[src/rtl/timer_pkg.sv]
// Shared types for the round timer controller.
package timer_pkg;

  localparam int TIMER_STATE_W = 2;

  typedef enum logic [TIMER_STATE_W-1:0] {
    IDLE  = 2'd0,
    ARM   = 2'd1,
    RUN   = 2'd2,
    PAUSE = 2'd3
  } timer_state_e;

endpackage

[src/rtl/btn_edge.sv]
// Button conditioner: SYNC_STAGES-flop synchroniser followed by a registered
// rising-edge detector. One o_pulse per press, SYNC_STAGES+1 cycles after the
// press. A button already held when reset releases produces no pulse: edges
// are only accepted once the synchroniser has been refilled after reset.
module btn_edge #(
  parameter int SYNC_STAGES = 2
) (
  input  logic clk,
  input  logic rst_n,
  input  logic i_btn,
  output logic o_pulse
);

  logic [SYNC_STAGES-1:0] r_sync;
  logic [SYNC_STAGES-1:0] r_vld;   // marks synchroniser stages holding post-reset samples
  logic                   r_prev;

  // Shift the button through the synchroniser and flag a 0->1 transition.
  always_ff @(posedge clk or negedge rst_n) begin
    if (!rst_n) begin
      r_sync  <= '0;
      r_vld   <= '0;
      r_prev  <= 1'b1;
      o_pulse <= 1'b0;
    end else begin
      r_sync  <= (r_sync << 1) | SYNC_STAGES'(i_btn);
      r_vld   <= (r_vld << 1) | SYNC_STAGES'(1'b1);
      r_prev  <= r_vld[SYNC_STAGES-1] ? r_sync[SYNC_STAGES-1] : 1'b1;
      o_pulse <= r_vld[SYNC_STAGES-1] & r_sync[SYNC_STAGES-1] & ~r_prev;
    end
  end

endmodule

[src/rtl/timer_ctrl.sv]
// Round controller for the seconds timer: start/pause/resume/stop sequencing,
// time-left, warning window and time-up pulse.
// Optional build macro TIMER_CTRL_BTN_EN: request inputs are raw button levels
// conditioned by btn_edge; otherwise they are synchronous one-cycle pulses.
module timer_ctrl
  import timer_pkg::*;
#(
  parameter int TIMER_WIDTH = 16,
  parameter int WARN_SECS   = 5,
  parameter int SYNC_STAGES = 2
) (
  input  logic                     clk,
  input  logic                     rst_n,
  input  logic                     i_start,
  input  logic                     i_pause_req,
  input  logic                     i_stop,
  input  logic [TIMER_WIDTH-1:0]   i_time_limit,
  input  logic [TIMER_WIDTH-1:0]   i_current_time,
  output logic                     o_pause,
  output logic                     o_reset_timer,
  output logic [TIMER_STATE_W-1:0] o_state,
  output logic [TIMER_WIDTH-1:0]   o_time_left,
  output logic                     o_warning,
  output logic                     o_time_up
);

  localparam logic [TIMER_WIDTH-1:0] LP_WARN = TIMER_WIDTH'(WARN_SECS);

  if (SYNC_STAGES < 1) begin : g_bad_sync
    $error("SYNC_STAGES must be at least 1");
  end

  logic w_start, w_pause, w_stop;

`ifdef TIMER_CTRL_BTN_EN
  btn_edge #(.SYNC_STAGES(SYNC_STAGES)) u_btn_start (
    .clk(clk), .rst_n(rst_n), .i_btn(i_start), .o_pulse(w_start));
  btn_edge #(.SYNC_STAGES(SYNC_STAGES)) u_btn_pause (
    .clk(clk), .rst_n(rst_n), .i_btn(i_pause_req), .o_pulse(w_pause));
  btn_edge #(.SYNC_STAGES(SYNC_STAGES)) u_btn_stop (
    .clk(clk), .rst_n(rst_n), .i_btn(i_stop), .o_pulse(w_stop));
`else
  assign w_start = i_start;
  assign w_pause = i_pause_req;
  assign w_stop  = i_stop;
`endif

  timer_state_e             r_state;
  logic                     r_expired;
  logic [TIMER_WIDTH-1:0]   r_limit;

  timer_state_e             w_nxt_state;
  logic                     w_nxt_expired;
  logic [TIMER_WIDTH-1:0]   w_nxt_limit;
  logic                     w_expire;
  logic                     w_hit;
  logic                     w_active;
  logic [TIMER_WIDTH-1:0]   w_left;
  logic                     w_warn;

  // Next state with priority stop > start > expiry > pause, plus the values
  // the registered outputs will take after this edge.
  always_comb begin
    w_nxt_state   = r_state;
    w_nxt_expired = r_expired;
    w_nxt_limit   = r_limit;
    w_expire      = 1'b0;
    w_hit         = (r_limit != '0) && (i_current_time >= r_limit);
    if (w_stop) begin
      w_nxt_state = IDLE;
    end else if (w_start) begin
      w_nxt_state = ARM;
      w_nxt_limit = i_time_limit;
    end else begin
      case (r_state)
        ARM:   w_nxt_state = RUN;
        RUN: begin
          if (w_hit) begin
            w_nxt_state   = PAUSE;
            w_nxt_expired = 1'b1;
            w_expire      = 1'b1;
          end else if (w_pause) begin
            w_nxt_state = PAUSE;
          end
        end
        PAUSE: if (w_pause && !r_expired) w_nxt_state = RUN;
        default: w_nxt_state = r_state;
      endcase
    end
    // The expired flag only has meaning while parked in PAUSE.
    if (w_nxt_state == IDLE || w_nxt_state == ARM) w_nxt_expired = 1'b0;

    w_active = (w_nxt_state == RUN) || (w_nxt_state == PAUSE);
    w_left   = (w_active && (w_nxt_limit > i_current_time)) ?
               (w_nxt_limit - i_current_time) : '0;
    w_warn   = w_active && (w_nxt_limit != '0) && (w_left != '0) && (w_left <= LP_WARN);
  end

  // State, latched limit and all registered outputs.
  always_ff @(posedge clk or negedge rst_n) begin
    if (!rst_n) begin
      r_state       <= IDLE;
      r_expired     <= 1'b0;
      r_limit       <= '0;
      o_pause       <= 1'b1;
      o_reset_timer <= 1'b0;
      o_time_left   <= '0;
      o_warning     <= 1'b0;
      o_time_up     <= 1'b0;
    end else begin
      r_state       <= w_nxt_state;
      r_expired     <= w_nxt_expired;
      r_limit       <= w_nxt_limit;
      o_pause       <= (w_nxt_state != RUN);
      o_reset_timer <= (w_nxt_state == ARM);
      o_time_left   <= w_left;
      o_warning     <= w_warn;
      o_time_up     <= w_expire;
    end
  end

  assign o_state = r_state;

endmodule
[config.mk]
export PLATFORM = ihp-sg13g2
export DESIGN_NAME = timer_ctrl
export DESIGN_NICKNAME = d
export VERILOG_FILES = /design/src/rtl/timer_pkg.sv /design/src/rtl/btn_edge.sv /design/src/rtl/timer_ctrl.sv
export SDC_FILE = /design/constraint.sdc
export NUM_CORES = 1
export LEC_CHECK = 0
export BUFFER_PORTS_ARGS = -buffer_cell sg13g2_buf_2
export CAP_MARGIN = 20
export CORE_AREA = 18 18 155 158
export DETAILED_ROUTE_END_ITERATION = 8
export DIE_AREA = 0 0 173 176
export GPL_TIMING_DRIVEN = 0
export PLACE_DENSITY = 0.52
export SETUP_SLACK_MARGIN = 0.15
export SLEW_MARGIN = 20
export SYNTH_ARGS = -nofsm -noshare
export SYNTH_HDL_FRONTEND = slang
export SYNTH_SLANG_ARGS = --single-unit
[constraint.sdc]
create_clock -name clk -period 3.7 [get_ports clk]
set_clock_uncertainty 0.2 [all_clocks]
set_input_delay 0.555 -clock clk [delete_from_list [all_inputs] [get_ports clk]]
set_output_delay 0.555 -clock clk [all_outputs]
set_load 0.03 [all_outputs]
==> results by group, run 1 <==
STA
  • Setup repair after global routing missed its margin: false
  • Final Cycle Share: 87.94%
  • Final Setup Violations: 0
  • Fin Setup TNS: 0 ns
  • Final worst path period need: 3.254 ns
  • Slew Viols, Final: 0
  • Worst-Margin Slew: 0.3244 ns
  • Final Hold Viols: 0
  • Relative slew slack: 87.06%
  • Fmax: 307.3 MHz
  • Pins over their fanout limit: 0

GRT
  • Initial antenna violation count: 0
  • Vias in the first global route: 3043
  • GR Overflow Total: 0
  • Total GRT Usage: 5.885%
  • Largest net degree at the start of global routing: 9
  • First-pass GRT wire length: 20.27 mm

Synthesis
  • Synth warnings: 1
  • Syn Area/Cell: 14.03 um^2
  • Seq/Total Area, Yosys: 34.73%
  • Compound-Gate Fraction of Synth Area: 14.94%
  • Gate Count Post-Synth: 392
  • Mapped Area: 5501 um^2
  • XOR/XNOR Fraction of Synth Area: 7.124%
  • Post-synthesis simple-gate area fraction: 27.51%
  • Largest family of logic cells by synthesized area: simple AND/OR/NAND/NOR gates
  • Multiplexer area fraction after synthesis: 6.927%
  • Syn_nets: 429
  • Synth unique cells: 35
  • #FFs+latches synth: 39

Routing
  • DRT iter0 DRCs: 188
  • Residual DRC: 0
  • Drt first pass iters: 4
  • Via-to-Cell Ratio: 6.069
  • Final antenna-violating net count: 0
  • Via Count: 2883
  • Routed WL: 12.95 mm
  • Wirelength per Cell: 27.26 um

Worst hold path
  • HP Class: reg2reg
  • Worst Hold End: r_expired$_DFFE_PN0P_
  • Hold path start: r_expired$_DFFE_PN0P_
  • Hold path depth: 2

Floorplanning
  • CORE AREA: 18550 um^2
  • Die Height: 176 um
  • Die ar.: 30450 um^2
  • Initial Utilization: 29.66%
  • Row cnt: 36
  • N_taps: 0
  • Chip Width: 173 um
  • # IOs: 59

Setup path
  • Required @ worst endpoint: 3.59 ns
  • Crit path arrival time: 3.14 ns
  • Worst-path fanout max: 8
  • Reg2Reg Capture Point: o_warning$_DFF_PN0_
  • Reg2Reg Launch Point: r_limit[5]$_DFF_PN0_
  • Worst r2r path cells: 11
  • Critical Path Start Type: input pin
  • Critical path class: in2reg
  • Reg2Reg Setup Slack: 1.33 ns
  • CP Capture Type: flop

Power
  • P_leak: 786.4 nW
  • Worst VDD drop: 8767 uV
  • Pwr Density: 185.2 nW/um^2

Final layout
  • Commonest non-fill, non-tap cell in the layout: buf_2
  • P&R area growth vs syn: 13.92%
  • Most frequent cells in the layout: buf_2 (59), inv_1 (43), dfrbpq_1 (39), nor2_1 (37), o21ai_1 (35)
  • Final net count: 513
  • Share of cells above drive strength 1: 17.68%
  • Post-Layout Inst Area: 6267 um^2
  • N_diodes: 0

Clock tree
  • Clk sinks: 39
  • H-tree depth: 3
  • Clk slew on worst S/H paths: 0.04 ns
  • TritonCTS Buffers: 9
  • Clock Tree Root: buf_4
  • Post-CTS setup repair buffer count: 0
  • CTS tree: done
  • Post-CTS Resized: 0
  • CTS hold repair buffers: 0
  • Clock buffer depth: 2
  • Later-pin clock latency in the skew report: 0.23 ns

Placement
  • Placed Area: 6131 um^2
  • Port buffer count: 55
  • RePlAce Congestion: 0.4956
  • DP HPWL: 10.79 mm

Job
  • Maxcap violations: 0

Run status
  • Outcome: finished clean
[how the worst max path moves through the flow]
stage	cells after the start	start	to
after floorplan	15	i_stop	o_warning$_DFF_PN0_
after global placement	16	i_stop	o_warning$_DFF_PN0_
after detailed placement	18	i_stop	o_warning$_DFF_PN0_
after CTS	18	i_stop	o_warning$_DFF_PN0_
after global routing	16	i_stop	o_warning$_DFF_PN0_
final	18	i_stop	o_warning$_DFF_PN0_
[logic make-up after synthesis]
kind of cell    after synthesis
compound gates               80
xor+xnor                     27
buf+inv                      63
flops                        39
mux                          21
simple gates                162
[per-stage QoR]
stage / worst slack [ns] / cells / hold WS (ns) / power [mW] / utilization (%)
finish: 0.4464 / 475 / 0.09191 / 1.160 / 33.78
global route: 0.1773 / 475 / 0.1162 / 1.227 / 33.78
CTS: 0.4023 / 475 / 0.09863 / 1.168 / 33.78
detailed placement: 0.1645 / 465 / 0.08652 / 0.9762 / 33.05
global placement: 0.6817 / 447 / 0.07926 / 0.9648 / 32.35
floorplan: 1.122 / 392 / 0.06479 / 0.8728 / -
[sequential cells by signal, summed over array words and instances (netlist names)]
register,cells
r_expired,1
o_state,2
o_time_up,1
r_limit,16
o_pause,1
o_time_left,16
o_warning,1
o_reset_timer,1
[where the power goes]
part           switching [mW]  internal (mW)  total [mW]
Sequential             0.0162          0.605       0.621
Clock                  0.0989         0.0900       0.190
Combinational           0.205          0.145       0.350
[cell type report]
class                   instances  area (um^2)
inverters                      44        254.0
clock inverters                 1        5.443
clock buffers                   9        130.6
flip-flops and latches         39         1911
plain buffers                  19        228.6
fillers                      1274        12280
multi-input cells             290         3108
repair buffers                 73        629.6
[cell usage after synthesis, drive strengths merged]
cell type	instances	area [um^2]
nor4	18	250.4
a21oi	20	186.9
nor2b	12	108.9
mux2	21	381.0
nand3b	1	12.70
inv	44	254.0
dfrbpq	39	1911
xor2	4	58.06
buf	19	228.6
nand3	8	72.58
and2	11	99.79
nor3	15	136.1
a21o	7	88.91
and3	3	38.10
or2	5	45.36
xnor2	23	333.8
nand2	25	185.1
a221oi	9	130.6
a22oi	9	97.64
or4	2	29.03
and4	4	58.06
nand2b	14	132.5
nor2	37	268.5
nand4	7	76.20
o21ai	35	317.5
[critical path, stage by stage]
cell      delay [ns]
buf_2           0.07
nand2b_2        0.20
inv_8           0.08
buf_16          0.08
buf_1           0.18
buf_4           0.17
buf_1           0.24
mux2_1          0.21
buf_1           0.13
xnor2_1         0.15
nor4_2          0.17
nand4_1         0.14
o21ai_1         0.16
a21o_1          0.12
buf_2           0.09
buf_1           0.15
a21oi_1         0.09
nor4_2          0.14
[metal layers]
layer   wire (um)  global-route usage [%]  up-vias
Metal3       5810                   9.589       33
Metal5          0                       0        -
Metal1          -                       -     1549
Metal4        235                 0.02997        0
Metal2       6902                   14.54     1301
(Power assumes the default switching activity.)
==> run 2, diff against run 1 <==
--- a/config.mk
+++ b/config.mk
@@ -11,7 +11,7 @@
 export DETAILED_ROUTE_END_ITERATION = 8
 export DIE_AREA = 0 0 173 176
 export GPL_TIMING_DRIVEN = 0
-export PLACE_DENSITY = 0.52
+export PLACE_DENSITY = 0.55
 export SETUP_SLACK_MARGIN = 0.15
 export SLEW_MARGIN = 20
 export SYNTH_ARGS = -nofsm -noshare
==> results by group, run 2 (synthesis results as in run 1) <==
GRT
  • Total GRT Usage: 5.911%
  • Initial antenna violation count: 0
  • First-pass GRT wire length: 20.47 mm
  • GR Overflow Total: 0
  • Largest net degree at the start of global routing: 9
  • Vias in the first global route: 3121

Power
  • P_leak: 785.1 nW
  • Pwr Density: 185.2 nW/um^2
  • Worst VDD drop: 2175 uV

Final layout
  • Commonest non-fill, non-tap cell in the layout: buf_2
  • Post-Layout Inst Area: 6260 um^2
  • Most frequent cells in the layout: buf_2 (59), inv_1 (43), dfrbpq_1 (39), nor2_1 (37), o21ai_1 (35)
  • P&R area growth vs syn: 13.79%
  • Share of cells above drive strength 1: 17.72%
  • N_diodes: 0
  • Fillers: 1279
  • Final net count: 512

Clock tree
  • Post-CTS Resized: 0
  • Clock buffer depth: 2
  • Post-CTS setup repair buffer count: 0
  • Later-pin clock latency in the skew report: 0.23 ns
  • H-tree depth: 3
  • Clk slew on worst S/H paths: 0.04 ns
  • Clk sinks: 39
  • Clock Tree Root: buf_4
  • CTS hold repair buffers: 0
  • TritonCTS Buffers: 9
  • CTS tree: done

Setup path
  • Reg2Reg Capture Point: o_warning$_DFF_PN0_
  • Critical path depth: 17
  • CP Capture Type: flop
  • Max stage delay on crit path: 0.28 ns
  • Slowest CP cell: mux2_1
  • Crit path arrival time: 3.19 ns
  • Reg2Reg Launch Point: r_limit[9]$_DFF_PN0_
  • Worst r2r path cells: 12
  • Crit-path cells: buf_2, nand2b_2, inv_8, buf_16, buf_1, buf_4, buf_1, mux2_1, xnor2_1, nor4_2, nand4_1, o21ai_1, a21o_1, buf_2, buf_1, a21oi_1, nor4_2
  • Required @ worst endpoint: 3.58 ns
  • Reg2Reg Setup Slack: 1.32 ns
  • Buffer and inverter count on the worst path: 8
  • Critical Path Start Type: input pin
  • Cell family with most CP delay: buffers and inverters
  • Worst-path fanout max: 8
  • Critical path class: in2reg
  • Critical Path Most Common Cell: buf_1

Placement
  • RePlAce Congestion: 0.4944
  • DP HPWL: 10.80 mm
  • Placed Area: 6124 um^2
  • Port buffer count: 55

Routing
  • Final antenna-violating net count: 0
  • Routed WL: 12.88 mm
  • Drt first pass iters: 4
  • Wirelength per Cell: 27.17 um
  • Residual DRC: 0
  • DRT iter0 DRCs: 190
  • Via-to-Cell Ratio: 6.241
  • Via Count: 2958

STA
  • Final worst path period need: 3.311 ns
  • Final Hold Viols: 0
  • Setup repair after global routing missed its margin: false
  • Pins over their fanout limit: 0
  • Final Cycle Share: 89.49%
  • Fin Setup TNS: 0 ns
  • Fmax: 302.0 MHz
  • Final Setup Violations: 0
  • Slew Viols, Final: 0
  • Relative slew slack: 87.06%
  • Worst-Margin Slew: 0.3243 ns

Floorplanning
  • Row cnt: 36
  • Die ar.: 30450 um^2
  • # IOs: 59
  • Initial Utilization: 29.66%
  • CORE AREA: 18550 um^2
  • Die Height: 176 um
  • N_taps: 0
  • Chip Width: 173 um

Worst hold path
  • Hold path start: r_expired$_DFFE_PN0P_
  • HP Class: reg2reg
  • Hold path depth: 2
  • Worst Hold End: r_expired$_DFFE_PN0P_

Run status
  • Outcome: finished clean

Job
  • Maxcap violations: 0
## run 2: changes by cell type in the layout (fill, tap and decap cells not counted), sizes merged
cell / delta
buf: -1
## run 2: area by class of cell
class / count / area (um^2) / share of cell area, %
Multi-Input combinational cell: 290 / 3108 / 49.65
Sequential cell: 39 / 1911 / 30.52
Timing Repair Buffer: 72 / 622.3 / 9.942
Inverter: 44 / 254.0 / 4.058
Buffer: 19 / 228.6 / 3.652
Clock buffer: 9 / 130.6 / 2.087
Clock inverter: 1 / 5.443 / 0.08696
## run 2: worst max path at each step
stage               startpoint             endpoint  slack [ns]
floorplan               i_stop  o_warning$_DFF_PN0_        1.12
global placement        i_stop  o_warning$_DFF_PN0_        0.67
detailed placement      i_stop  o_warning$_DFF_PN0_        0.18
CTS                     i_stop  o_warning$_DFF_PN0_        0.39
global route            i_stop  o_warning$_DFF_PN0_        0.19
finish                  i_stop  o_warning$_DFF_PN0_        0.39
## run 2: per-stage QoR
stage,util [%],hold slack (ns),setup slack [ns],total power [mW],std cells
6_report,33.74,0.09122,0.3889,1.159,474
3_5_place_dp,33.01,0.08486,0.1793,0.9748,464
2_1_floorplan,-,0.06479,1.122,0.8728,392
3_3_place_gp,32.35,0.07735,0.6729,0.9625,447
4_1_cts,33.74,0.09525,0.3906,1.164,474
5_1_grt,33.74,0.1039,0.1910,1.225,474
## run 2: tightest hold or removal path, stage by stage, from the launching register on
cell	delay, ns
dfrbpq_1	0.18
inv_1	0.03
a21oi_1	0.05
## run 2: per-layer routing
metal   global-route usage, %  routed length, um  up-vias
Metal1                      -                  -     1543
Metal2                  14.76               6845     1370
Metal3                  9.533               5830       45
Metal4                      0                202        0
Metal5                      0                  0        -
## run 2: power by group
group | switching, mW | total, mW | internal [mW]
Clock | 0.0993 | 0.190 | 0.0900
Sequential | 0.0162 | 0.621 | 0.605
Combinational | 0.203 | 0.348 | 0.145
==> run 3, diff against run 2 <==
--- a/config.mk
+++ b/config.mk
@@ -11,7 +11,7 @@
 export DETAILED_ROUTE_END_ITERATION = 8
 export DIE_AREA = 0 0 173 176
 export GPL_TIMING_DRIVEN = 0
-export PLACE_DENSITY = 0.55
+export PLACE_DENSITY = 0.57
 export SETUP_SLACK_MARGIN = 0.15
 export SLEW_MARGIN = 20
 export SYNTH_ARGS = -nofsm -noshare
==> constraint.sdc (replaced) <==
create_clock -name clk -period 2.8 [get_ports clk]
set_clock_uncertainty 0.2 [all_clocks]
set_input_delay 0.42 -clock clk [delete_from_list [all_inputs] [get_ports clk]]
set_output_delay 0.42 -clock clk [all_outputs]
set_load 0.03 [all_outputs]
==> results by group, run 3 (synthesis results as in run 1) <==
Run status
  • Outcome: finished clean

Setup path
  • Worst-path fanout max: 8
  • CP Capture Type: flop
  • CP Capture Point: o_warning$_DFF_PN0_
  • Reg2Reg Capture Point: o_warning$_DFF_PN0_
  • Critical path class: in2reg
  • Required @ worst endpoint: 2.68 ns
  • Critical Path Start Type: input pin
  • Worst setup path startpoint: i_stop
  • Reg2Reg Launch Point: r_limit[5]$_DFF_PN0_
  • Reg2Reg Setup Slack: 0.53 ns
  • Worst r2r path cells: 12
  • Crit path arrival time: 2.45 ns

Power
  • Switching power: 0.4421 mW
  • Worst VDD drop: 3436 uV
  • Reg power frac: 51.3%
  • P_leak: 762.3 nW
  • P_int: 1.158 mW
  • Pwr Density: 234.8 nW/um^2
  • Clock share of power: 15.7%
  • Combinational fraction of design power: 33.1%
  • Total power: 1.601 mW
  • Switch share: 27.62%

GRT
  • Total GRT Usage: 5.776%
  • Largest net degree at the start of global routing: 9
  • Initial antenna violation count: 0
  • First-pass GRT wire length: 20.12 mm
  • GR Overflow Total: 0
  • Vias in the first global route: 3138

Floorplanning
  • # IOs: 59
  • Chip Width: 173 um
  • Die ar.: 30450 um^2
  • Die Height: 176 um
  • Row cnt: 36
  • Initial Utilization: 29.66%
  • N_taps: 0
  • CORE AREA: 18550 um^2

Routing
  • Via-to-Cell Ratio: 6.075
  • Residual DRC: 0
  • WL Metal2: 6.641 mm
  • Metal3 wire length: 5.993 mm
  • Routed WL: 13.26 mm
  • Max layer used: Metal4
  • DRT iter0 DRCs: 158
  • Metal4 WL: 626 um
  • Drt first pass iters: 4
  • Wirelength per Cell: 25.45 um
  • Final antenna-violating net count: 0
  • Via Count: 3165

Clock tree
  • CTS tree: done
  • Clock Tree Root: buf_4
  • CTS hold repair buffers: 0
  • Clock buffer depth: 2
  • Clk sinks: 39
  • TritonCTS Buffers: 9
  • Clk slew on worst S/H paths: 0.04 ns
  • H-tree depth: 3
  • Later-pin clock latency in the skew report: 0.23 ns

Placement
  • DP HPWL: 10.57 mm
  • RePlAce Congestion: 0.5011
  • Port buffer count: 55
  • Worst slack at placement: -0.5740 ns

STA
  • Relative slew slack: 86.82%
  • Slew Viols, Final: 0
  • Fin Setup TNS: 0 ns
  • Fmax: 388.4 MHz
  • Fin worst setup slack: 0.2256 ns
  • Fin Hold WS: 0.09782 ns
  • Worst-Margin Slew: 0.3304 ns
  • Pins over their fanout limit: 0
  • Final Setup Violations: 0
  • Final Cycle Share: 91.94%
  • Setup repair after global routing missed its margin: true
  • Final Hold Viols: 0
  • Final worst path period need: 2.574 ns

Final layout
  • P&R area growth vs syn: 23.94%
  • Final net count: 559
  • N_diodes: 0
  • Most frequent cells in the layout: buf_2 (65), buf_1 (59), inv_1 (43), dfrbpq_1 (39), nor2_1 (37)
  • Commonest non-fill, non-tap cell in the layout: buf_2
  • Share of cells above drive strength 1: 20.35%

Worst hold path
  • HP Class: in2reg

Job
  • Maxcap violations: 0
-- run 3: cell count changes in the layout (fill, tap and decap cells not counted), sizes merged --
cell and change:
buf +47
-- run 3: cell type report --
type | count | area (um^2)
Timing Repair Buffer | 119 | 1114
Multi-Input combinational cell | 290 | 3155
Clock inverter | 1 | 5.443
Fill cell | 1233 | 11730
Clock buffer | 9 | 130.6
Buffer | 19 | 244.9
Inverter | 44 | 257.6
Sequential cell | 39 | 1911
-- run 3: metal layers --
metal,vias up,global-route usage (%)
Metal1,1642,-
Metal2,1433,13.86
Metal3,90,9.679
Metal4,0,0.07493
Metal5,-,0
-- run 3: power by group through the flow --
| stage | clock, mW | combinational [mW] | sequential (mW) |
|---|---|---|---|
| final | 0.251 | 0.530 | 0.821 |
| after global routing | 0.279 | 0.581 | 0.824 |
| after global placement | 0 | 0.441 | 0.829 |
| after detailed placement | 0 | 0.455 | 0.829 |
| after floorplan | 0 | 0.323 | 0.830 |
| after CTS | 0.258 | 0.479 | 0.820 |
-- run 3: how the worst min path moves through the flow --
stage / startpoint / end / slack (ns) / depth (start not counted)
floorplan: r_expired$_DFFE_PN0P_ / r_expired$_DFFE_PN0P_ / 0.06 / 2
CTS: r_expired$_DFFE_PN0P_ / r_expired$_DFFE_PN0P_ / 0.11 / 2
global placement: r_expired$_DFFE_PN0P_ / r_expired$_DFFE_PN0P_ / 0.08 / 2
detailed placement: r_expired$_DFFE_PN0P_ / r_expired$_DFFE_PN0P_ / 0.09 / 2
global route: i_stop / o_state[0]$_DFF_PN0_ / 0.07 / 2
finish: i_stop / o_state[0]$_DFF_PN0_ / 0.1 / 2
-- run 3: repair_timing --
| action | 4_1_cts | 5_1_grt |
|---|---|---|
| endpoints found under the hold margin | 0 | 0 |
| setup buffers | 20 | 27 |
| pin swaps | 7 | 18 |
| resized for setup | 12 | 23 |
| setup endpoints to repair | 17 | 7 |
-- run 3: stage by stage --
step	cells	utilization [%]	cell area, um^2
6_report	521	36.76	6819
2_1_floorplan	392	-	5501
4_1_cts	494	34.80	6456
3_3_place_gp	447	32.35	6000
5_1_grt	521	36.76	6819
3_5_place_dp	464	33.01	6124
-- run 3: worst max-delay path: stages --
cell and delay (ns):
buf_16 0.06, nand2b_2 0.17, inv_8 0.05, buf_8 0.08, mux2_1 0.17, buf_8 0.09, inv_4 0.04, a22oi_1 0.07
and3_1 0.10, buf_4 0.09, nor4_2 0.19, buf_4 0.17, nor4_2 0.05, nor4_2 0.16, and4_2 0.24, nand4_1 0.15
nor4_2 0.17
